$ cat src/rtl/mesm6_bitunit.sv
// Iterative bit-manipulation unit: mask pack/unpack, double-width shift,
// population count and leading-zero count with end-around carry add.
module mesm6_bitunit #(
  parameter int WIDTH = 48,
  parameter int STEP  = 1,
  localparam int CW   = $clog2(WIDTH) + 3
) (
  input  logic             clk,
  input  logic             reset,
  input  logic             start,
  input  logic [2:0]       op,
  input  logic [WIDTH-1:0] a,
  input  logic [WIDTH-1:0] b,
  input  logic [CW-1:0]    count,
  output logic [WIDTH-1:0] acc,
  output logic [WIDTH-1:0] rmr,
  output logic             busy,
  output logic             done
);

  localparam int NW   = $clog2(2*WIDTH + 1);
  localparam int KW   = $clog2(WIDTH + 1);
  localparam int ITER = WIDTH / STEP;

  if ((STEP < 1) || ((STEP & (STEP - 1)) != 0) || ((WIDTH % STEP) != 0)) begin : g_bad_step
    $error("mesm6_bitunit: STEP must be a power of two dividing WIDTH");
  end

  typedef enum logic [2:0] {S_IDLE, S_PACK, S_UNPACK, S_SHIFT, S_CARRY, S_DONE} state_t;

  state_t           state, state_n;
  logic [WIDTH-1:0] acc_n, rmr_n, src, src_n, mask, mask_n;
  logic [NW-1:0]    cnt, cnt_n, shift_n, sh;
  logic [KW-1:0]    k, k_n, pop, z;
  logic [CW-1:0]    mag;
  logic             carry, carry_n, shift_left, shift_left_n;

  assign mag     = count[CW-1] ? (~count + 1'b1) : count;
  assign shift_n = (mag > CW'(2*WIDTH)) ? NW'(2*WIDTH) : NW'(mag);
  assign sh      = (cnt > NW'(STEP)) ? NW'(STEP) : cnt;

  always_comb begin
    pop = '0;
    for (int i = 0; i < WIDTH; i++) pop = pop + KW'(a[i]);
  end

  // z ends up as WIDTH minus the index of the highest set bit, i.e. lzc+1
  always_comb begin
    z = '0;
    for (int i = 0; i < WIDTH; i++) if (a[i]) z = KW'(WIDTH - i);
  end

  always_comb begin
    state_n      = state;
    acc_n        = acc;
    rmr_n        = rmr;
    src_n        = src;
    mask_n       = mask;
    cnt_n        = cnt;
    k_n          = k;
    carry_n      = carry;
    shift_left_n = shift_left;
    busy         = (state == S_PACK) || (state == S_UNPACK) ||
                   (state == S_SHIFT) || (state == S_CARRY);
    done         = (state == S_DONE);
    case (state)
      S_IDLE, S_DONE: begin
        state_n = S_IDLE;
        if (start) begin
          src_n        = a;
          mask_n       = b;
          k_n          = '0;
          carry_n      = 1'b0;
          acc_n        = '0;
          rmr_n        = '0;
          shift_left_n = count[CW-1];
          cnt_n        = NW'(ITER);
          case (op)
            3'd0: state_n = S_PACK;
            3'd1: state_n = S_UNPACK;
            3'd2: begin
              state_n = S_SHIFT;
              acc_n   = a;
              cnt_n   = shift_n;
            end
            3'd3: begin
              state_n          = S_CARRY;
              {carry_n, acc_n} = {1'b0, b} + (WIDTH+1)'(pop);
            end
            3'd4: begin
              state_n          = S_CARRY;
              {carry_n, acc_n} = {1'b0, b} + (WIDTH+1)'(z);
              rmr_n            = a << z;
            end
            default: state_n = S_CARRY;
          endcase
        end
      end
      S_PACK: begin
        if (cnt == '0) state_n = S_DONE;
        else begin
          for (int j = 0; j < STEP; j++) begin
            if (mask_n[0]) begin
              acc_n[k_n] = src_n[0];
              k_n        = k_n + 1'b1;
            end
            mask_n = mask_n >> 1;
            src_n  = src_n >> 1;
          end
          cnt_n = cnt - 1'b1;
        end
      end
      // acc shifts left once per scanned position, so each inserted bit
      // lands back at the mask position it was scanned from
      S_UNPACK: begin
        if (cnt == '0) state_n = S_DONE;
        else begin
          for (int j = 0; j < STEP; j++) begin
            acc_n = {acc_n[WIDTH-2:0], mask_n[WIDTH-1] & src_n[WIDTH-1]};
            if (mask_n[WIDTH-1]) src_n = src_n << 1;
            mask_n = mask_n << 1;
          end
          cnt_n = cnt - 1'b1;
        end
      end
      S_SHIFT: begin
        if (cnt == '0) state_n = S_DONE;
        else begin
          if (shift_left) {rmr_n, acc_n} = {rmr, acc} << sh;
          else            {acc_n, rmr_n} = {acc, rmr} >> sh;
          cnt_n = cnt - sh;
        end
      end
      S_CARRY: begin
        acc_n   = acc + WIDTH'(carry);
        carry_n = 1'b0;
        state_n = S_DONE;
      end
      default: state_n = S_IDLE;
    endcase
  end

  always_ff @(posedge clk) begin
    if (reset) begin
      state      <= S_IDLE;
      acc        <= '0;
      rmr        <= '0;
      src        <= '0;
      mask       <= '0;
      cnt        <= '0;
      k          <= '0;
      carry      <= 1'b0;
      shift_left <= 1'b0;
    end else begin
      state      <= state_n;
      acc        <= acc_n;
      rmr        <= rmr_n;
      src        <= src_n;
      mask       <= mask_n;
      cnt        <= cnt_n;
      k          <= k_n;
      carry      <= carry_n;
      shift_left <= shift_left_n;
    end
  end

endmodule

$ cat config.mk
export PLATFORM = asap7
export DESIGN_NAME = mesm6_bitunit
export DESIGN_NICKNAME = d
export VERILOG_FILES = /design/src/rtl/mesm6_bitunit.sv
export SDC_FILE = /design/constraint.sdc
export NUM_CORES = 1
export LEC_CHECK = 0
export BUFFER_PORTS_ARGS = -buffer_cell BUFx4_ASAP7_75t_R
export CAP_MARGIN = 20
export CORE_UTILIZATION = 43
export CORNER = BC
export DETAILED_ROUTE_END_ITERATION = 8
export PLACE_DENSITY = 0.74
export SETUP_SLACK_MARGIN = 40.0
export SLEW_MARGIN = 15
export SYNTH_ARGS = -nofsm -noshare
export SYNTH_HDL_FRONTEND = slang
export SYNTH_SLANG_ARGS = --single-unit
$ cat constraint.sdc
# times in ps, capacitances in fF
create_clock -name clk -period 960 [get_ports clk]
set_input_delay 96 -clock clk [delete_from_list [all_inputs] [get_ports clk]]
set_output_delay 96 -clock clk [all_outputs]
set_load 10 [all_outputs]
$ cat asap7_excerpts/config.mk
# From asap7/config.mk (excerpt)
# A value set with ?= is a default, which the design's own settings replace.
export DONT_USE_CELLS          = *x1p*_ASAP7* *xp*_ASAP7*
export DONT_USE_CELLS          += SDF* ICG*
export PLACE_DENSITY ?= 0.60
export MIN_ROUTING_LAYER       ?= M2
export MIN_CLK_ROUTING_LAYER   ?= M4
export MAX_ROUTING_LAYER       ?= M7
$ cat asap7_excerpts/tech.lef
# From asap7/lef/asap7_tech_1x_201209.lef (excerpt)
LAYER M1
  TYPE ROUTING ;
  DIRECTION VERTICAL ;
  PITCH 0.036 ;
  WIDTH 0.018 ;
END M1
LAYER M2
  TYPE ROUTING ;
  DIRECTION HORIZONTAL ;
  WIDTH 0.018 ;
  PITCH 0.045 0.036 ;
END M2
LAYER M3
  TYPE ROUTING ;
  DIRECTION VERTICAL ;
  PITCH 0.036 ;
  WIDTH 0.018 ;
END M3
LAYER M4
  TYPE ROUTING ;
  DIRECTION HORIZONTAL ;
  PITCH 0.048 ;
  WIDTH 0.024 ;
END M4
LAYER M5
  TYPE ROUTING ;
  DIRECTION VERTICAL ;
  PITCH 0.048 ;
  WIDTH 0.024 ;
END M5
LAYER M6
  TYPE ROUTING ;
  DIRECTION HORIZONTAL ;
  PITCH 0.064 ;
  WIDTH 0.032 ;
END M6
LAYER M7
  TYPE ROUTING ;
  DIRECTION VERTICAL ;
  PITCH 0.064 ;
  WIDTH 0.032 ;
  TYPE ROUTING ;
  DIRECTION VERTICAL ;
END M7
# From asap7/lef/asap7sc7p5t_28_R_1x_220121a.lef (excerpt)
SITE asap7sc7p5t
  CLASS CORE ;
  SIZE 0.054 BY 0.270 ;
END asap7sc7p5t
$ cat asap7_excerpts/setRC.tcl
# From asap7/setRC.tcl (excerpt)
# kohm/um and fF/um, for estimates until the routed wires are extracted.
set_layer_rc -layer M2 -resistance 4.62311E-02 -capacitance 1.84542E-01
set_layer_rc -layer M3 -resistance 3.63251E-02 -capacitance 1.53955E-01
set_layer_rc -layer M4 -resistance 2.03083E-02 -capacitance 1.89434E-01
set_layer_rc -layer M5 -resistance 1.93005E-02 -capacitance 1.71593E-01
set_layer_rc -layer M6 -resistance 1.18619E-02 -capacitance 1.76146E-01
set_layer_rc -layer M7 -resistance 1.25311E-02 -capacitance 1.47030E-01
set_wire_rc -signal -resistance 3.23151E-02 -capacitance 1.73323E-01
set_wire_rc -clock -resistance 5.13971E-02 -capacitance 1.44549E-01
$ cat asap7_excerpts/cells.lib
/* Excerpt of the cell library that the flow read, with its values unchanged. It holds, for a
   selection of cell families, the type with the most instances after synthesis of the first run.
   Some cells of the worst setup path after layout of the first run are included. Some of that
   path's arcs have their delay table, with only the index points near the path's slews and loads.
   Of an arc's conditions, only those that set its delay on the path are kept. The other tables are
   samples, cut to their first index points. Units and nominal conditions, the same in each file,
   are given once. Everything else is left out. */
/* asap7/lib/NLDM/asap7sc7p5t_AO_RVT_FF_nldm_211120.lib.gz */
library (asap7sc7p5t_AO_RVT_FF_nldm_211120) {
  delay_model : table_lookup;
  capacitive_load_unit (1,ff);
  leakage_power_unit : "1pW";
  time_unit : "1ps";
  voltage_unit : "1V";
  input_threshold_pct_fall : 50;
  input_threshold_pct_rise : 50;
  nom_temperature : 0;
  nom_voltage : 0.77;
  output_threshold_pct_fall : 50;
  output_threshold_pct_rise : 50;
  slew_lower_threshold_pct_fall : 10;
  slew_lower_threshold_pct_rise : 10;
  slew_upper_threshold_pct_fall : 90;
  slew_upper_threshold_pct_rise : 90;
  operating_conditions (PVT_0P77V_0C) {
    process : 1;
    temperature : 0;
    voltage : 0.77;
  }
  lu_table_template (delay_template_7x7_x1) {
    variable_1 : input_net_transition;
    variable_2 : total_output_net_capacitance;
  }
  cell (AO21x1_ASAP7_75t_R) {
    area : 0.08748;
    leakage_power () {
      value : 82.0151;
    }
    pin (Y) {
      direction : output;
      function : "(A1 * A2) + (B)";
      max_capacitance : 46.08;
      timing () {
        related_pin : "A2";
        timing_sense : positive_unate;
        timing_type : combinational;
        cell_fall (delay_template_7x7_x1) {
          index_1 ("20, 40, 80");
          index_2 ("0.72, 1.44");
          values ( \
            "17.4909, 19.6835", \
            "21.1703, 23.4258", \
            "26.5069, 28.8672" \
          );
        }
      }
    }
    pin (A1) {
      direction : input;
      capacitance : 0.620008;
      rise_capacitance : 0.620008;
      fall_capacitance : 0.611597;
    }
    pin (A2) {
      direction : input;
      capacitance : 0.634173;
      rise_capacitance : 0.634173;
      fall_capacitance : 0.634001;
    }
    pin (B) {
      direction : input;
      capacitance : 0.634463;
      rise_capacitance : 0.626818;
      fall_capacitance : 0.634463;
    }
  }
}
/* asap7/lib/NLDM/asap7sc7p5t_INVBUF_RVT_FF_nldm_220122.lib.gz */
library (asap7sc7p5t_INVBUF_RVT_FF_nldm_211120) {
  lu_table_template (delay_template_7x7_x1) {
    variable_1 : input_net_transition;
    variable_2 : total_output_net_capacitance;
  }
  power_lut_template (power_template_7x7_x1) {
    variable_1 : input_transition_time;
    variable_2 : total_output_net_capacitance;
  }
  cell (BUFx2_ASAP7_75t_R) {
    area : 0.0729;
    leakage_power () {
      value : 86.9786;
    }
    pin (Y) {
      direction : output;
      function : "A";
      max_capacitance : 92.16;
      internal_power () {
        related_pin : "A";
        rise_power (power_template_7x7_x1) {
          index_1 ("5, 10");
          index_2 ("1.44, 2.88, 5.76");
          values ( \
            "0.225307, 0.235589, 0.246502", \
            "0.218563, 0.227516, 0.237905" \
          );
        }
      }
    }
    pin (A) {
      direction : input;
      capacitance : 0.577042;
      rise_capacitance : 0.577042;
      fall_capacitance : 0.576706;
    }
  }
  cell (INVx1_ASAP7_75t_R) {
    area : 0.04374;
    leakage_power () {
      value : 32.6162;
    }
    pin (Y) {
      direction : output;
      function : "!A";
      max_capacitance : 46.08;
      timing () {
        related_pin : "A";
        timing_sense : negative_unate;
        timing_type : combinational;
        cell_rise (delay_template_7x7_x1) {
          index_1 ("10, 20, 40");
          index_2 ("1.44, 2.88, 5.76");
          values ( \
            "8.77241, 12.5882, 20.1878", \
            "11.5546, 16.0743, 23.6779", \
            "15.3862, 21.4407, 30.6086" \
          );
        }
      }
    }
    pin (A) {
      direction : input;
      capacitance : 0.683716;
      rise_capacitance : 0.683678;
      fall_capacitance : 0.683716;
    }
  }
}
/* asap7/lib/NLDM/asap7sc7p5t_SIMPLE_RVT_FF_nldm_211120.lib.gz */
library (asap7sc7p5t_SIMPLE_RVT_FF_nldm_250407) {
  lu_table_template (delay_template_7x7) {
    variable_1 : input_net_transition;
    variable_2 : total_output_net_capacitance;
  }
  cell (AND5x1_ASAP7_75t_R) {
    area : 0.11664;
    pin (Y) {
      direction : output;
      function : "(A * B * C * D * E)";
      max_capacitance : 368.64;
      timing () {
        related_pin : "A";
        timing_sense : positive_unate;
        timing_type : combinational;
        cell_rise (delay_template_7x7) {
          index_1 ("20, 40, 80");
          index_2 ("5.76, 11.52");
          values ( \
            "42.3615, 58.2987", \
            "46.6316, 62.6199", \
            "52.1097, 68.4059" \
          );
        }
      }
    }
    pin (A) {
      direction : input;
      capacitance : 0.565781;
      rise_capacitance : 0.563914;
      fall_capacitance : 0.565781;
    }
    pin (B) {
      direction : input;
      capacitance : 0.521039;
      rise_capacitance : 0.521039;
      fall_capacitance : 0.510908;
    }
    pin (C) {
      direction : input;
      capacitance : 0.519626;
      rise_capacitance : 0.519626;
      fall_capacitance : 0.508592;
    }
    pin (D) {
      direction : input;
      capacitance : 0.519304;
      rise_capacitance : 0.519304;
      fall_capacitance : 0.507665;
    }
    pin (E) {
      direction : input;
      capacitance : 0.560405;
      rise_capacitance : 0.560405;
      fall_capacitance : 0.547897;
    }
  }
  cell (FAx1_ASAP7_75t_R) {
    area : 0.20412;
    pin (CON) {
      direction : output;
      function : "(!A * !B) + (!A * !CI) + (!B * !CI)";
      max_capacitance : 46.08;
    }
    pin (SN) {
      direction : output;
      function : "(A * B * !CI) + (A * !B * CI) + (!A * B * CI) + (!A * !B * !CI)";
      max_capacitance : 46.08;
      timing () {
        related_pin : "CON";
        timing_sense : negative_unate;
        timing_type : combinational_rise;
        when : "(!A * !B * CI)";
        cell_rise (delay_template_7x7) {
          index_1 ("40, 80, 160");
          index_2 ("0.72, 1.44, 2.88");
          values ( \
            "16.6515, 21.0538, 28.2091", \
            "21.8325, 27.6352, 37.2531", \
            "29.0808, 36.6809, 49.4258" \
          );
        }
      }
    }
    pin (A) {
      direction : input;
      capacitance : 2.04328;
      rise_capacitance : 2.04328;
      fall_capacitance : 2.0414;
    }
    pin (B) {
      direction : input;
      capacitance : 2.24198;
      rise_capacitance : 2.23871;
      fall_capacitance : 2.24198;
    }
    pin (CI) {
      direction : input;
      capacitance : 1.65129;
      rise_capacitance : 1.64904;
      fall_capacitance : 1.65129;
    }
  }
  cell (OR4x1_ASAP7_75t_R) {
    area : 0.10206;
    pin (Y) {
      direction : output;
      function : "(A) + (B) + (C) + (D)";
      max_capacitance : 46.08;
      timing () {
        related_pin : "C";
        timing_sense : positive_unate;
        timing_type : combinational;
        cell_fall (delay_template_7x7) {
          index_1 ("5, 10, 20");
          index_2 ("0.72, 1.44");
          values ( \
            "25.011, 27.8934", \
            "25.9044, 28.7735", \
            "27.6714, 30.5369" \
          );
        }
      }
    }
    pin (A) {
      direction : input;
      capacitance : 0.65693;
      rise_capacitance : 0.65693;
      fall_capacitance : 0.65538;
    }
    pin (B) {
      direction : input;
      capacitance : 0.613645;
      rise_capacitance : 0.602144;
      fall_capacitance : 0.613645;
    }
    pin (C) {
      direction : input;
      capacitance : 0.612334;
      rise_capacitance : 0.599666;
      fall_capacitance : 0.612334;
    }
    pin (D) {
      direction : input;
      capacitance : 0.630443;
      rise_capacitance : 0.61667;
      fall_capacitance : 0.630443;
    }
  }
}
**Word-level counts from Yosys, hierarchy flattened**

Cells that the tools add are included.

- Eq/ne operators: 17
- Bitwise operators: 2
- Magnitude comparators: 4
- Reduce and logical (&&, ||, !) cells: 24
- Shifts and indexed selects: 3
- $add $sub $neg: 54
- Mux-type cells: 92

Operators by type and width:

| kind | number |
|---|---|
| 48-bit two-way mux | 17 |
| 48-bit case mux with 3 select lines | 3 |
| 6-bit two-way mux | 51 |
| 6-bit by 1-bit adder with 6-bit output | 42 |
| 48-bit case mux with 5 select lines | 1 |
| 48-bit by 6-bit adder with 49-bit output | 2 |
| 48-bit case mux with 2 select lines | 1 |
| 96-bit by 7-bit << shifter with 96-bit output | 1 |
| 96-bit by 7-bit right shift with 96-bit output | 1 |
| 48-bit by 1-bit adder with 48-bit output | 1 |
| 48-bit bitwise mux | 1 |
| 48-bit by 6-bit << shifter with 48-bit output | 1 |
| 7-bit two-way mux | 6 |
| 7-bit case mux with 3 select lines | 1 |
| 3-bit case mux with 3 select lines | 2 |
| 2-bit inequality test (second input constant) | 7 |
| 3-bit by 2-bit equality test with 1-bit output (second input constant) | 4 |
| 6-bit case mux with 2 select lines | 1 |
| 4-bit AND reduction | 3 |
| 9-bit by 1-bit adder with 9-bit output (second input constant) | 1 |
| 3-bit equality test (second input constant) | 3 |
| 9-bit by 7-bit greater-than comparator with 1-bit output (second input constant) | 1 |
| 9-bit two-way mux | 1 |
| 9-bit NOT | 1 |
| other kinds (31) | 43 |

- Word-level logic and storage cells: 205
- Register bits: 210
- Input port bits: 111

**Logic depth before layout (Yosys ltp)**

Gate-level depths: netlist of the first run.

- Depth in word-level cells: 52
- Gate-level depth with buffers: 30
- Depth with buffers taken out: 29

**Least setup slack after synthesis of the first run**

OpenSTA, ideal clock, no wires.

- Path kind: input -> register
- From: input port a[41]
- To: register acc[44]
- Required time: 949.9 ps
- Cell stages on the path: 28
- Arrival time: 844.5 ps
- Buffers on the path: 1
- Setup time: 10.1 ps
- Slack: 105.4 ps
- Path through: BUFx2 INVx1 FAx1 INVx1 FAx1 INVx1 FAx1 FAx1 FAx1 INVx1 FAx1 INVx1 FAx1 FAx1 FAx1 INVx1 MAJx2 MAJx2 OR4x1 OA211x2 AO31x2 NOR2x1 AND4x1 AND2x2 XNOR2x2 AO222x2 AO221x1 OA211x2

- Word-level cells in the longest chain between the ends: 11
- Elaborated cells on any way between the ends: 19
- Those cells by class: add/sub (9); mux (10)

Ends and longest elaborated chain:

| element | RTL line | source |
|---|---|---|
| start, declared | 12 | `input logic [WIDTH-1:0] a,` |
| 6-bit by 1-bit adder with 6-bit output / 6-bit two-way mux (equally long branches) (7 in a row) | 44, 50 |  |
| 48-bit by 6-bit adder with 49-bit output (on tied branches) | 88, 92 |  |
| 48-bit case mux with 3 select lines * | 78 | `case (op)` |
| 48-bit two-way mux * | 69 | `if (start) begin` |
| 48-bit case mux with 5 select lines * | 66 | `case (state)` |
| end signal, assigned | 156 | `acc <= acc_n;` |
| end, declared | 15 | `output logic [WIDTH-1:0] acc,` |

Mark *: on every way between the ends. The rest lies on a longest branch, timed or not. The select of a mux whose other input is x is not followed.
A chain may end at the register's enable or synchronous reset.

**Final worst setup path of the first run**

- From: input port a[43]
- To: register acc[46]

- Word-level cells in the longest chain between the ends: 9
- Elaborated cells on any way between the ends: 15
- Those cells by class: add/sub (7); mux (8)

Ends and longest elaborated chain:

| element | RTL line |
|---|---|
| 6-bit by 1-bit adder with 6-bit output / 6-bit two-way mux (equally long branches) (5 in a row) | 44, 50 |
| 48-bit by 6-bit adder with 49-bit output (on tied branches) | 88, 92 |
| 48-bit case mux with 3 select lines * | 78 |
| 48-bit two-way mux * | 69 |
| 48-bit case mux with 5 select lines * | 66 |

Marks and branches as above.

**Use of the excerpt's cells after synthesis of the first run**

Instances and area:

| library cell | number | total area (um2) |
|---|---|---|
| BUFx2 | 330 | 24.057 |
| INVx1 | 322 | 14.084 |
| AO21x1 | 273 | 23.882 |
| OR4x1 | 45 | 4.593 |
| FAx1 | 43 | 8.777 |
| AND5x1 | 29 | 3.383 |
| other types (37) | 2251 | 294.720 |
| total | 3293 | 373.496 |

**Slew, load and delay along the final worst setup path of the first run**

Extracted parasitics: loads include the wires, and delays are computed at the effective capacitance, not at the whole load.

- Path kind: input -> register
- Input arrival: 96.0 ps

Arcs:

| library cell | timing arc | edges | wire delay to the input (ps) | input transition (ps) | load capacitance (fF) | arc delay (ps) | output arrival (ps) |
|---|---|---|---|---|---|---|---|
| BUFx4 | A -> Y | fall -> fall | 0.1 | 0.3 | 6.64 | 20.2 | 116.3 |
| INVx1 | A -> Y | fall -> rise | 1.1 | 15.1 | 5.07 | 20.0 | 137.4 |
| FAx1 | B -> CON | rise -> fall | 0.5 | 33.9 | 3.17 | 30.7 | 168.7 |
| FAx1 | CON -> SN | fall -> rise | 0.0 | 41.5 | 0.94 | 18.2 | 186.8 |
| INVx1 | A -> Y | rise -> fall | 0.1 | 29.8 | 1.69 | 12.4 | 199.3 |
| FAx1 | CI -> CON | fall -> rise | 0.1 | 15.5 | 3.06 | 29.0 | 228.4 |
| FAx1 | CON -> SN | rise -> fall | 0.0 | 54.7 | 0.87 | 16.0 | 244.4 |
| INVx1 | A -> Y | fall -> rise | 0.1 | 24.7 | 1.75 | 13.4 | 257.9 |
| FAx1 | CI -> SN | rise -> fall | 0.1 | 16.8 | 1.93 | 44.8 | 302.8 |
| FAx1 | CI -> SN | fall -> fall | 0.2 | 42.7 | 2.51 | 59.7 | 362.6 |
| FAx1 | B -> CON | fall -> rise | 0.2 | 54.2 | 2.28 | 37.2 | 400.0 |
| FAx1 | CON -> SN | rise -> fall | 0.0 | 48.0 | 0.73 | 14.5 | 414.6 |
| (+9 left out) | -- | -- | -- | -- | -- | -- | -- |
| MAJx2 | C -> Y | fall -> fall | 0.1 | 8.8 | 4.78 | 25.5 | 639.0 |
| OR4x1 | C -> Y | fall -> fall | 0.5 | 19.3 | 0.84 | 28.0 | 667.5 |
| OA211x2 | C -> Y | fall -> fall | 0.1 | 10.4 | 2.36 | 30.6 | 698.2 |
| AO31x2 | A2 -> Y | fall -> fall | 0.2 | 13.7 | 7.94 | 23.8 | 722.3 |
| NOR2x1 | B -> Y | fall -> rise | 1.6 | 24.8 | 3.88 | 20.1 | 744.0 |
| BUFx3 | A -> Y | rise -> rise | 0.4 | 29.4 | 14.03 | 28.6 | 772.9 |
| AND5x1 | A -> Y | rise -> rise | 1.1 | 33.5 | 1.14 | 32.4 | 806.4 |
| XNOR2x2 | B -> Y | rise -> rise | 0.1 | 14.9 | 0.59 | 21.7 | 828.1 |
| AO22x1 | B2 -> Y | rise -> rise | 0.0 | 6.7 | 1.06 | 16.8 | 845.0 |
| AOI221x1 | B1 -> Y | rise -> fall | 0.1 | 13.2 | 1.87 | 17.4 | 862.4 |
| AO21x1 | A2 -> Y | fall -> fall | 0.1 | 40.1 | 1.00 | 22.0 | 884.6 |
| AOI221x1 | A2 -> Y | fall -> rise | 0.1 | 9.2 | 0.75 | 11.7 | 896.3 |

- Arrival time: 896.4 ps
- Required time: 1013.4 ps
- Slack: 117.0 ps

==> results of run 1 <==
## worst max-delay path, delay by kind of cell
| kind | cells | cell delay [ps] |
|---|---|---|
| XOR/XNOR | 1 | 22 |
| AO/OA/AOI/OAI | 6 | 122 |
| buffers and inverters | 8 | 133 |
| adder cells (fa/ha/maj) | 11 | 435 |
| AND/OR/NAND/NOR | 3 | 80 |
## report_power, final
| group | internal (mW) | switching, mW |
|---|---|---|
| clock | 0.168 | 0.147 |
| combinational | 1.25 | 1.41 |
| sequential | 0.593 | 0.182 |
| total | 2.01 | 1.74 |
## stage by stage
step                      power [mW]  hold WS, ps  instances  area (um^2)  setup WS [ps]
after CTS                      3.699        44.20       3494        388.2          125.2
after detailed placement       3.392        43.37       3468        381.5          55.38
final                          3.747        44.49       3496        388.8          117.0
after global placement         3.379        43.48       3464        380.6          69.97
after global routing           3.835        46.58       3496        388.8          91.31
after floorplan                3.018        40.97       3293        373.5          105.4
## sequential cells by signal, indices dropped and copies added, names as in the netlist, 3 cells and up
signal  cells
mask       48
k           6
acc        48
rmr        48
state       3
src        48
cnt         7
## placed cells by master, fill, tap and decap left out, drive strengths merged, types with 113 or more instances in the layout
cell type | synthesis | layout
AND2 | 149 | 149
AND3 | 163 | 163
AO21 | 273 | 273
AO22 | 124 | 124
AO221 | 171 | 171
BUF | 332 | 258
DFFHQN | 210 | 210
INV | 322 | 326
NAND2 | 113 | 113
NOR2 | 185 | 185
OA21 | 245 | 245
OA211 | 199 | 199
OR3 | 149 | 149
XNOR2 | 115 | 115
## routing by layer
layer	GRT usage	vias to the layer above	part of all wire
M5	0.04790	25	0.054
M1	-	11980	-
M7	0.001116	-	0.00078
M2	0.3446	18800	0.32
M6	0	4	0.0013
M4	0.06129	472	0.19
M3	0.2682	4128	0.44
## area by class of cell
cell class                      count  share of cell area
Clock buffer                       20             0.01417
Clock inverter                      6            0.003000
Inverter                          322             0.03630
Multi-Input combinational cell   2429              0.7045
Sequential cell                   210              0.1575
Tap cell                          271             0.02032
Timing Repair Buffer              238             0.06420
## cell families after synthesis
| family | synth area share |
|---|---|
| compound gates | 0.4186 |
| simple gates | 0.2341 |
| buf+inv | 0.1027 |
| flops | 0.1640 |
| xor+xnor | 0.05325 |
| fa+ha+maj | 0.02736 |
## synth_stat cells (2+ instances only)
library cell          instances  area, um^2
MAJx2_ASAP7_75t_R            11       1.443
NAND2x1_ASAP7_75t_R         113       9.885
OA211x2_ASAP7_75t_R         199       23.21
AO31x2_ASAP7_75t_R            5       1.166
AND2x2_ASAP7_75t_R          149       13.03
OR4x1_ASAP7_75t_R            45       4.593
OA21x2_ASAP7_75t_R          245       25.00
XOR2x2_ASAP7_75t_R            9       1.443
AO22x1_ASAP7_75t_R          124       16.27
DFFHQNx1_ASAP7_75t_R        210       61.24
OAI22x1_ASAP7_75t_R           7       1.021
OR2x2_ASAP7_75t_R            59       5.161
INVx1_ASAP7_75t_R           322       14.08
AND3x1_ASAP7_75t_R          163       14.26
AO221x1_ASAP7_75t_R         171       24.93
AOI22x1_ASAP7_75t_R          12       1.750
NOR2x1_ASAP7_75t_R          185       16.18
FAx1_ASAP7_75t_R             43       8.777
AO32x1_ASAP7_75t_R           28       3.266
AOI221x1_ASAP7_75t_R         20       4.082
AND4x1_ASAP7_75t_R           54       5.511
XNOR2x2_ASAP7_75t_R         115       18.44
NOR3x1_ASAP7_75t_R            2      0.3208
AND5x1_ASAP7_75t_R           29       3.383
OA22x2_ASAP7_75t_R            5      0.7290
BUFx2_ASAP7_75t_R           330       24.06
OA222x2_ASAP7_75t_R          22       3.849
OA33x2_ASAP7_75t_R            4      0.5832
AOI211x1_ASAP7_75t_R         14       2.449
OAI21x1_ASAP7_75t_R          51       5.949
AOI21x1_ASAP7_75t_R          35       4.082
OR5x1_ASAP7_75t_R            12       1.400
OA31x2_ASAP7_75t_R            5       1.094
AO222x2_ASAP7_75t_R          43       7.523
OR3x1_ASAP7_75t_R           148       12.95
OA221x2_ASAP7_75t_R           4      0.9331
AO211x2_ASAP7_75t_R          19       4.432
AO21x1_ASAP7_75t_R          273       23.88
NAND3x1_ASAP7_75t_R           4      0.6415
## worst min-delay path by stage
stage | startpoint | end | slack, ps | cells past startpoint
final | rmr[23] | rmr[23] | 44 | 1
after global routing | rmr[23] | rmr[23] | 47 | 1
after CTS | rmr[23] | rmr[23] | 44 | 1
after detailed placement | rmr[23] | rmr[23] | 43 | 1
after global placement | rmr[23] | rmr[23] | 43 | 1
after floorplan | rmr[23] | rmr[23] | 41 | 1
==> results.json, run 1 <==
{
  "wl_m2_mm": 4.059,
  "critical-path-max-stage-delay_ps": 60,
  "synth_area_per_cell_um2": 0.1134,
  "hold_path_class": "reg -> reg",
  "route.final.wire_length_mm": 12.86,
  "wire_length_of_the_first_global_routing_pass_mm": 18.19,
  "yosys.cell_types.count": 43,
  "floorplan.initialDensity": 0.4352,
  "rows": 108,
  "die_width_um": 31.47,
  "asyncSetResetFlopFracSynth": 0,
  "finish.utilization": 0.4531,
  "root_buf_cell": "BUFx8_ASAP7_75t_R",
  "synth-seq-area-share": 0.1640,
  "drt-pass1-iter-count": 5,
  "fp.dieArea_um2": 990.4,
  "crit_path_frequent_cell": "FAx1_ASAP7_75t_R",
  "postCtsHoldBufs": 0,
  "worst-slew-pin-transition_ps": 273.7,
  "critical_path_arrival_ps": 896,
  "grt_max_degree": 102,
  "worst_setup_path_endpoint": "acc[46]",
  "power.ir.vdd_worst_mv": 3.692,
  "n_fill_cell": 4509,
  "yosys_warnings": 1,
  "post_detailed_route_via_to_cell_ratio": 10.13,
  "seq_area_um2": 61.25,
  "numPortBuffers": 208,
  "setup_repair_after_global_routing_missed_its_margin": "false",
  "critical_path.reg2reg.startpoint": "acc[0]",
  "floorplan_core_area_um2": 858.2,
  "min_period_over_period": 0.8781,
  "final_nets": 3370,
  "number_of_global_route_vias_before_repair": 29030,
  "r2r.worst_path.cells": 13,
  "worst_r2r_endpoint": "acc[45]",
  "slowest_stage_cell_crit_path": "FAx1_ASAP7_75t_R",
  "post-route-min-period_ps": 843.0,
  "vias": 35400,
  "routed_length_on_m3_mm": 5.624,
  "worst_ep_required_time_ps": 1013,
  "boundaryPins": 209,
  "timing.reg2reg.setup_slack_ps": 411,
  "synthFlopType": "DFFHQNx1_ASAP7_75t_R",
  "clk_latency_ps": 70,
  "clk_transition_reported_paths_ps": 15,
  "cts_repair_resize_count": 0,
  "cts_setup_buffers": 0,
  "worst-setup-path-type": "in -> reg",
  "floorplan.die.height_um": 31.47,
  "worst_setup_path_end_kind": "flop",
  "drive_above_1_share": 0.3609,
  "leakage_nw": 243.9,
  "tns_ps": 0,
  "finalClockSkew_ps": 8.605,
  "critPathMaxFanout": 15,
  "clock.fmax_ghz": 1.186,
  "synth_seq_cells": 210,
  "tritoncts": "built",
  "grt_remaining_overflow": 0,
  "setup.worst_path.start": "a[43]",
  "gpl.final_weighted_congestion": 0.6755,
  "area.growth.synth_to_final_pct": 4.099,
  "startpoint_type": "input pin",
  "cts_num_sinks": 210,
  "report.final.slew_viol_count": 0,
  "routed-wl-m4_mm": 2.457,
  "max_slew_margin": 0.1447,
  "mappedNetlistArea_um2": 373.5,
  "post-route-drc-count": 0,
  "timing.final.setup_violations": 0,
  "postRouteAntennaNets": 0,
  "overall_global_routing_usage": 0.1469,
  "drt_iter0_drc": 1425,
  "cts_max_level": 1,
  "synthesis.instances": 3293,
  "clock_path_buffers": 3,
  "route.detailed.wl_per_inst_um": 3.679,
  "cts_inserted_buffers": 15,
  "status": "finished clean",
  "diodes": 0,
  "hold_viol_final": 0,
  "power.density_nw_per_um2": 9637,
  "drv_cap": 0,
  "synth_fp_nets": 3447,
  "multi_input_area_um2": 273.9,
  "detailedPlacementHpwl_mm": 9.410
}
Note: power is estimated with default switching activity, not from simulation.
==> run 2, diff against run 1 <==
--- a/config.mk
+++ b/config.mk
@@ -5,6 +5,7 @@
 export SDC_FILE = /design/constraint.sdc
 export NUM_CORES = 1
 export LEC_CHECK = 0
+export ABC_AREA = 1
 export BUFFER_PORTS_ARGS = -buffer_cell BUFx4_ASAP7_75t_R
 export CAP_MARGIN = 20
 export CORE_UTILIZATION = 43
==> results.json, run 2 <==
{
  "status": "finished clean",
  "drv_cap": 0,
  "synth_fp_nets": 3572,
  "worst-slew-pin-transition_ps": 261.2,
  "gpl.final_weighted_congestion": 0.6532,
  "mostFrequentLayoutCell": "INVx1_ASAP7_75t_R",
  "min_period_over_period": 0.8488,
  "diodes": 0,
  "clk_transition_reported_paths_ps": 14,
  "number_of_global_route_vias_before_repair": 28000,
  "mostFrequentLayoutCells": "INVx1_ASAP7_75t_R, AO21x1_ASAP7_75t_R, OA21x2_ASAP7_75t_R, NOR2x1_ASAP7_75t_R, OAI21x1_ASAP7_75t_R",
  "wl_m2_mm": 3.807,
  "rows": 107,
  "worst_ep_required_time_ps": 1012,
  "slowest_stage_cell_crit_path": "FAx1_ASAP7_75t_R",
  "synthesis.instances": 3418,
  "die_width_um": 31.22,
  "synthFlopType": "DFFHQNx1_ASAP7_75t_R",
  "report.final.slew_viol_count": 0,
  "tritoncts": "built",
  "dpl.cell_count": 3660,
  "floorplan_core_area_um2": 842.4,
  "floorplan.initialDensity": 0.4358,
  "route.detailed.wl_per_inst_um": 3.160,
  "root_buf_cell": "BUFx8_ASAP7_75t_R",
  "fin_ws_ps": 145.2,
  "hold_path_class": "reg -> reg",
  "cts_max_level": 1,
  "boundaryPins": 209,
  "synthDominantAreaCellType": "DFFHQNx1_ASAP7_75t_R",
  "synth.area.top_cells": "DFFHQNx1_ASAP7_75t_R, AO21x1_ASAP7_75t_R, OA21x2_ASAP7_75t_R, OAI21x1_ASAP7_75t_R, NOR2x1_ASAP7_75t_R",
  "wire_length_of_the_first_global_routing_pass_mm": 16.74,
  "power.density_nw_per_um2": 9084,
  "tns_ps": 0,
  "asyncSetResetFlopFracSynth": 0,
  "dp_slack_ps": 88.86,
  "cts_inserted_buffers": 14,
  "fp.dieArea_um2": 974.8,
  "drt_iter0_drc": 1150,
  "route.final.wire_length_mm": 11.64,
  "yosys_warnings": 1,
  "hold_slack_ps": 43.62,
  "timing.final.setup_violations": 0,
  "grt_max_degree": 89,
  "grt_remaining_overflow": 0,
  "cts_setup_buffers": 0,
  "hold_viol_final": 0,
  "finalClockSkew_ps": 6.475,
  "drive_above_1_share": 0.2673,
  "yosysMostFrequentCell": "INVx1_ASAP7_75t_R",
  "postCtsHoldBufs": 0,
  "vias": 33430,
  "cts_repair_resize_count": 0,
  "detailedPlacementHpwl_mm": 8.774,
  "post-route-min-period_ps": 814.8,
  "startpoint_type": "input pin",
  "worst_setup_path_end_kind": "flop",
  "mappedNetlistArea_um2": 367.2,
  "synth_seq_cells": 210,
  "critPathMaxFanout": 15,
  "setup_repair_after_global_routing_missed_its_margin": "false",
  "yosysTopAreaCellShare": 0.1668,
  "overall_global_routing_usage": 0.1384,
  "area.growth.synth_to_final_pct": 5.003,
  "routed-wl-m4_mm": 2.247,
  "critical_path_arrival_ps": 867,
  "netlist_top_cells_count": "INVx1_ASAP7_75t_R, AO21x1_ASAP7_75t_R, OA21x2_ASAP7_75t_R",
  "post_detailed_route_via_to_cell_ratio": 9.075,
  "routed_length_on_m3_mm": 5.185,
  "worst-setup-path-type": "in -> reg",
  "drt-pass1-iter-count": 5,
  "power.ir.vdd_worst_mv": 3.970,
  "cts_num_sinks": 210,
  "synth_area_per_cell_um2": 0.1074,
  "finish.utilization": 0.4577,
  "max_slew_margin": 0.1836,
  "clock_path_buffers": 3,
  "postRouteAntennaNets": 0,
  "critical-path-max-stage-delay_ps": 61,
  "instances_no_fill": 3684,
  "clock.fmax_ghz": 1.227,
  "numPortBuffers": 208,
  "yosys.cell_types.count": 47,
  "synth-seq-area-share": 0.1668,
  "crit_path_frequent_cell": "FAx1_ASAP7_75t_R",
  "final_nets": 3564,
  "clk_latency_ps": 66,
  "leakage_nw": 241.8,
  "floorplan.die.height_um": 31.22,
  "post-route-drc-count": 0
}
run 2: path summary, 6_finish.rpt:
path	endpoint	slack [ps]	depth (start not counted)	startpoint
max reg2reg	src[0]	238	12	state[1]
max	acc[35]	145	31	a[43]
min	rmr[1]	44	1	rmr[1]
min reg2reg	rmr[1]	44	1	rmr[1]
run 2: cells by family after synthesis:
group | synth area share
flip-flops | 0.1668
adder cells (fa/ha/maj) | 0.02426
AND/OR/NAND/NOR | 0.2576
AO/OA/AOI/OAI | 0.4194
buffers and inverters | 0.1061
XOR/XNOR | 0.02593
run 2: critical path: cells and delay by family:
| kind | cells | cell delay, ps |
|---|---|---|
| fa+ha+maj | 9 | 382 |
| simple gates | 9 | 168 |
| buf+inv | 6 | 96 |
| compound gates | 6 | 93 |
| xor+xnor | 1 | 18 |
run 2: final cells by class:
type                       instances  area, um^2
sequential                       210       61.27
multi-input combinational       2512       267.2
clock buffer                      20       5.511
fill                            4479       456.9
timing repair buffer             236       23.94
clock inverter                     2      0.1895
tap                              268       7.815
inverter                         436       19.58
run 2: stage by stage:
stage	instance area, um^2	power, mW
floorplan	367.2	2.820
global placement	379.5	3.163
detailed placement	379.5	3.170
CTS	385.2	3.459
global route	385.5	3.587
finish	385.5	3.502
run 2: routing by layer:
metal / GRT usage / vias up / part of all wire
M1: - / 11850 / -
M2: 0.3340 / 17810 / 0.33
M3: 0.2589 / 3436 / 0.45
M4: 0.05721 / 321 / 0.19
M5: 0.02535 / 15 / 0.030
M6: 0 / 4 / 0.0017
M7: 0.002630 / - / 0.0022
run 2: power by group:
part	switching (mW)	total [mW]	internal (mW)
sequential	0.126	0.723	0.596
combinational	1.48	2.48	1.00
clock	0.134	0.296	0.162
==> run 3, diff against run 2 <==
==> constraint.sdc (replaced) <==
# times in ps, capacitances in fF
create_clock -name clk -period 780 [get_ports clk]
set_input_delay 78 -clock clk [delete_from_list [all_inputs] [get_ports clk]]
set_output_delay 78 -clock clk [all_outputs]
set_load 10 [all_outputs]
==> results.json, run 3 (synthesized netlist as in run 2, its figures left out) <==
{
  "status": "finished clean",
  "fin_ws_ps": 58.20,
  "hold-path-cell-count": 3,
  "routed-wl-m4_mm": 2.282,
  "gpl.final_weighted_congestion": 0.6889,
  "finalClockSkew_ps": 5.732,
  "slowest_stage_cell_crit_path": "FAx1_ASAP7_75t_R",
  "route.final.wire_length_mm": 11.78,
  "worst_path_dominant_cell_family": "adder cells",
  "grt_remaining_overflow": 0,
  "crit_path_frequent_cell": "FAx1_ASAP7_75t_R",
  "setup.worst_path.start": "a[11]",
  "power.density_nw_per_um2": 11220,
  "rows": 107,
  "min_period_over_period": 0.9254,
  "grt_busiest_layer": "M2",
  "postRouteAntennaNets": 0,
  "drt-pass1-iter-count": 4,
  "routed_length_on_m3_mm": 5.144,
  "wl_m2_mm": 3.862,
  "max_slew_margin": 0.1452,
  "dpl.cell_count": 3717,
  "setup_repair_after_global_routing_missed_its_margin": "true",
  "tritoncts": "built",
  "clock_path_buffers": 3,
  "wire_length_of_the_first_global_routing_pass_mm": 16.87,
  "cts_num_sinks": 210,
  "number_of_global_route_vias_before_repair": 27950,
  "crit_buf_inv": 7,
  "r2r.worst_path.cells": 11,
  "critPathMaxFanout": 4,
  "post-route-drc-count": 0,
  "boundaryPins": 209,
  "power.ir.vdd_worst_mv": 6.028,
  "cts_max_level": 1,
  "drv_cap": 0,
  "post_detailed_route_via_to_cell_ratio": 8.916,
  "final_nets": 3625,
  "worst-setup-path-type": "in -> reg",
  "post-route-min-period_ps": 721.8,
  "global_route.usage.m4": 0.06666,
  "hold_slack_ps": 38.91,
  "drt_iter0_drc": 986,
  "floorplan_core_area_um2": 842.4,
  "grt_max_degree": 95,
  "floorplan.die.height_um": 31.22,
  "area.growth.synth_to_final_pct": 6.719,
  "vias": 33410,
  "holdCritStartpoint": "count[0]",
  "detailedPlacementHpwl_mm": 8.860,
  "root_buf_cell": "BUFx8_ASAP7_75t_R",
  "drive_above_1_share": 0.2843,
  "clk_latency_ps": 66,
  "mostFrequentLayoutCell": "INVx1_ASAP7_75t_R",
  "worst_hold_path.endpoint": "cnt[0]",
  "diodes": 0,
  "hold_path_class": "in -> reg",
  "fp.dieArea_um2": 974.8,
  "timing.reg2reg.setup_slack_ps": 231,
  "clock.fmax_ghz": 1.385,
  "report.final.slew_viol_count": 0,
  "leakage_nw": 246.9,
  "worst-slew-pin-transition_ps": 273.5,
  "grt_util_m3": 0.2553,
  "postCtsHoldBufs": 0,
  "cts_inserted_buffers": 14,
  "mostFrequentLayoutCells": "INVx1_ASAP7_75t_R, AO21x1_ASAP7_75t_R, OA21x2_ASAP7_75t_R, NOR2x1_ASAP7_75t_R, OAI21x1_ASAP7_75t_R",
  "startpoint_type": "input pin",
  "worst_ep_required_time_ps": 833,
  "worst_setup_path_end_kind": "flop",
  "floorplan.initialDensity": 0.4358,
  "clk_transition_reported_paths_ps": 14,
  "critical_path_arrival_ps": 774,
  "route.detailed.wl_per_inst_um": 3.143,
  "critical-path-max-stage-delay_ps": 60,
  "instances_no_fill": 3747,
  "overall_global_routing_usage": 0.1397,
  "die_width_um": 31.22,
  "dp_slack_ps": -11.52,
  "critical_path.reg2reg.startpoint": "state[1]",
  "numPortBuffers": 208,
  "timing.final.setup_violations": 0,
  "worst_r2r_endpoint": "rmr[9]",
  "hold_viol_final": 0,
  "grt_use_m2": 0.3316
}
run 3: cell count changes in the layout (fill, tap and decap cells not counted), moves of 2 or more:
cell and change:
BUFx3_ASAP7_75t_R +62, INVx1_ASAP7_75t_R -13, INVx2_ASAP7_75t_R +7, BUFx2_ASAP7_75t_R +4, BUFx12_ASAP7_75t_R -3, BUFx4_ASAP7_75t_R -3
INVx4_ASAP7_75t_R +3, BUFx6f_ASAP7_75t_R +2
run 3: layout make-up:
type / instances / area [um^2]
tap: 268 / 7.815
inverter: 436 / 19.93
sequential: 210 / 61.27
fill: 4495 / 450.6
clock inverter: 2 / 0.4957
clock buffer: 22 / 5.657
multi-input combinational: 2512 / 267.3
timing repair buffer: 297 / 29.38
run 3: stage by stage:
step / util / power (mW) / area [um^2] / setup TNS (ps)
after floorplan: - / 3.475 / 367.5 / 0
after global placement: 0.4569 / 3.957 / 384.9 / -12.58
after detailed placement: 0.4569 / 3.973 / 384.9 / -44.46
after CTS: 0.4642 / 4.337 / 391.0 / 0
after global routing: 0.4651 / 4.500 / 391.8 / 0
final: 0.4651 / 4.395 / 391.8 / 0
run 3: report_power, final:
part	total, mW	internal (mW)	switching (mW)
logic	3.13	1.28	1.85
registers	0.890	0.734	0.156
clock network	0.372	0.205	0.167
total	4.40	2.22	2.18
run 3: repair_timing:
item	CTS	global route
setup buffers	0	6
endpoints found under the setup margin	0	6
resized for setup	0	10
run 3: worst register-to-register path: cells and delay by family, from the launching register on:
family          cells  stage delay [ps]
flops               1               82
compound gates      2               48
simple gates        5              156
buf+inv             4              257
run 3: per-layer routing:
metal,up-vias,part of all wire
M1,11980,-
M2,17810,0.33
M3,3215,0.44
M4,375,0.19
M5,22,0.039
M6,8,0.0012
M7,-,0.00093
run 3: worst max path at each step:
| stage | to | slack, ps | cells past startpoint |
|---|---|---|---|
| 6_report | acc[35] | 58 | 32 |
| 5_1_grt | acc[35] | 38 | 32 |
| 3_3_place_gp | acc[47] | -4 | 30 |
| 2_1_floorplan | acc[35] | 19 | 30 |
| 3_5_place_dp | acc[47] | -12 | 30 |
| 4_1_cts | acc[47] | 56 | 30 |
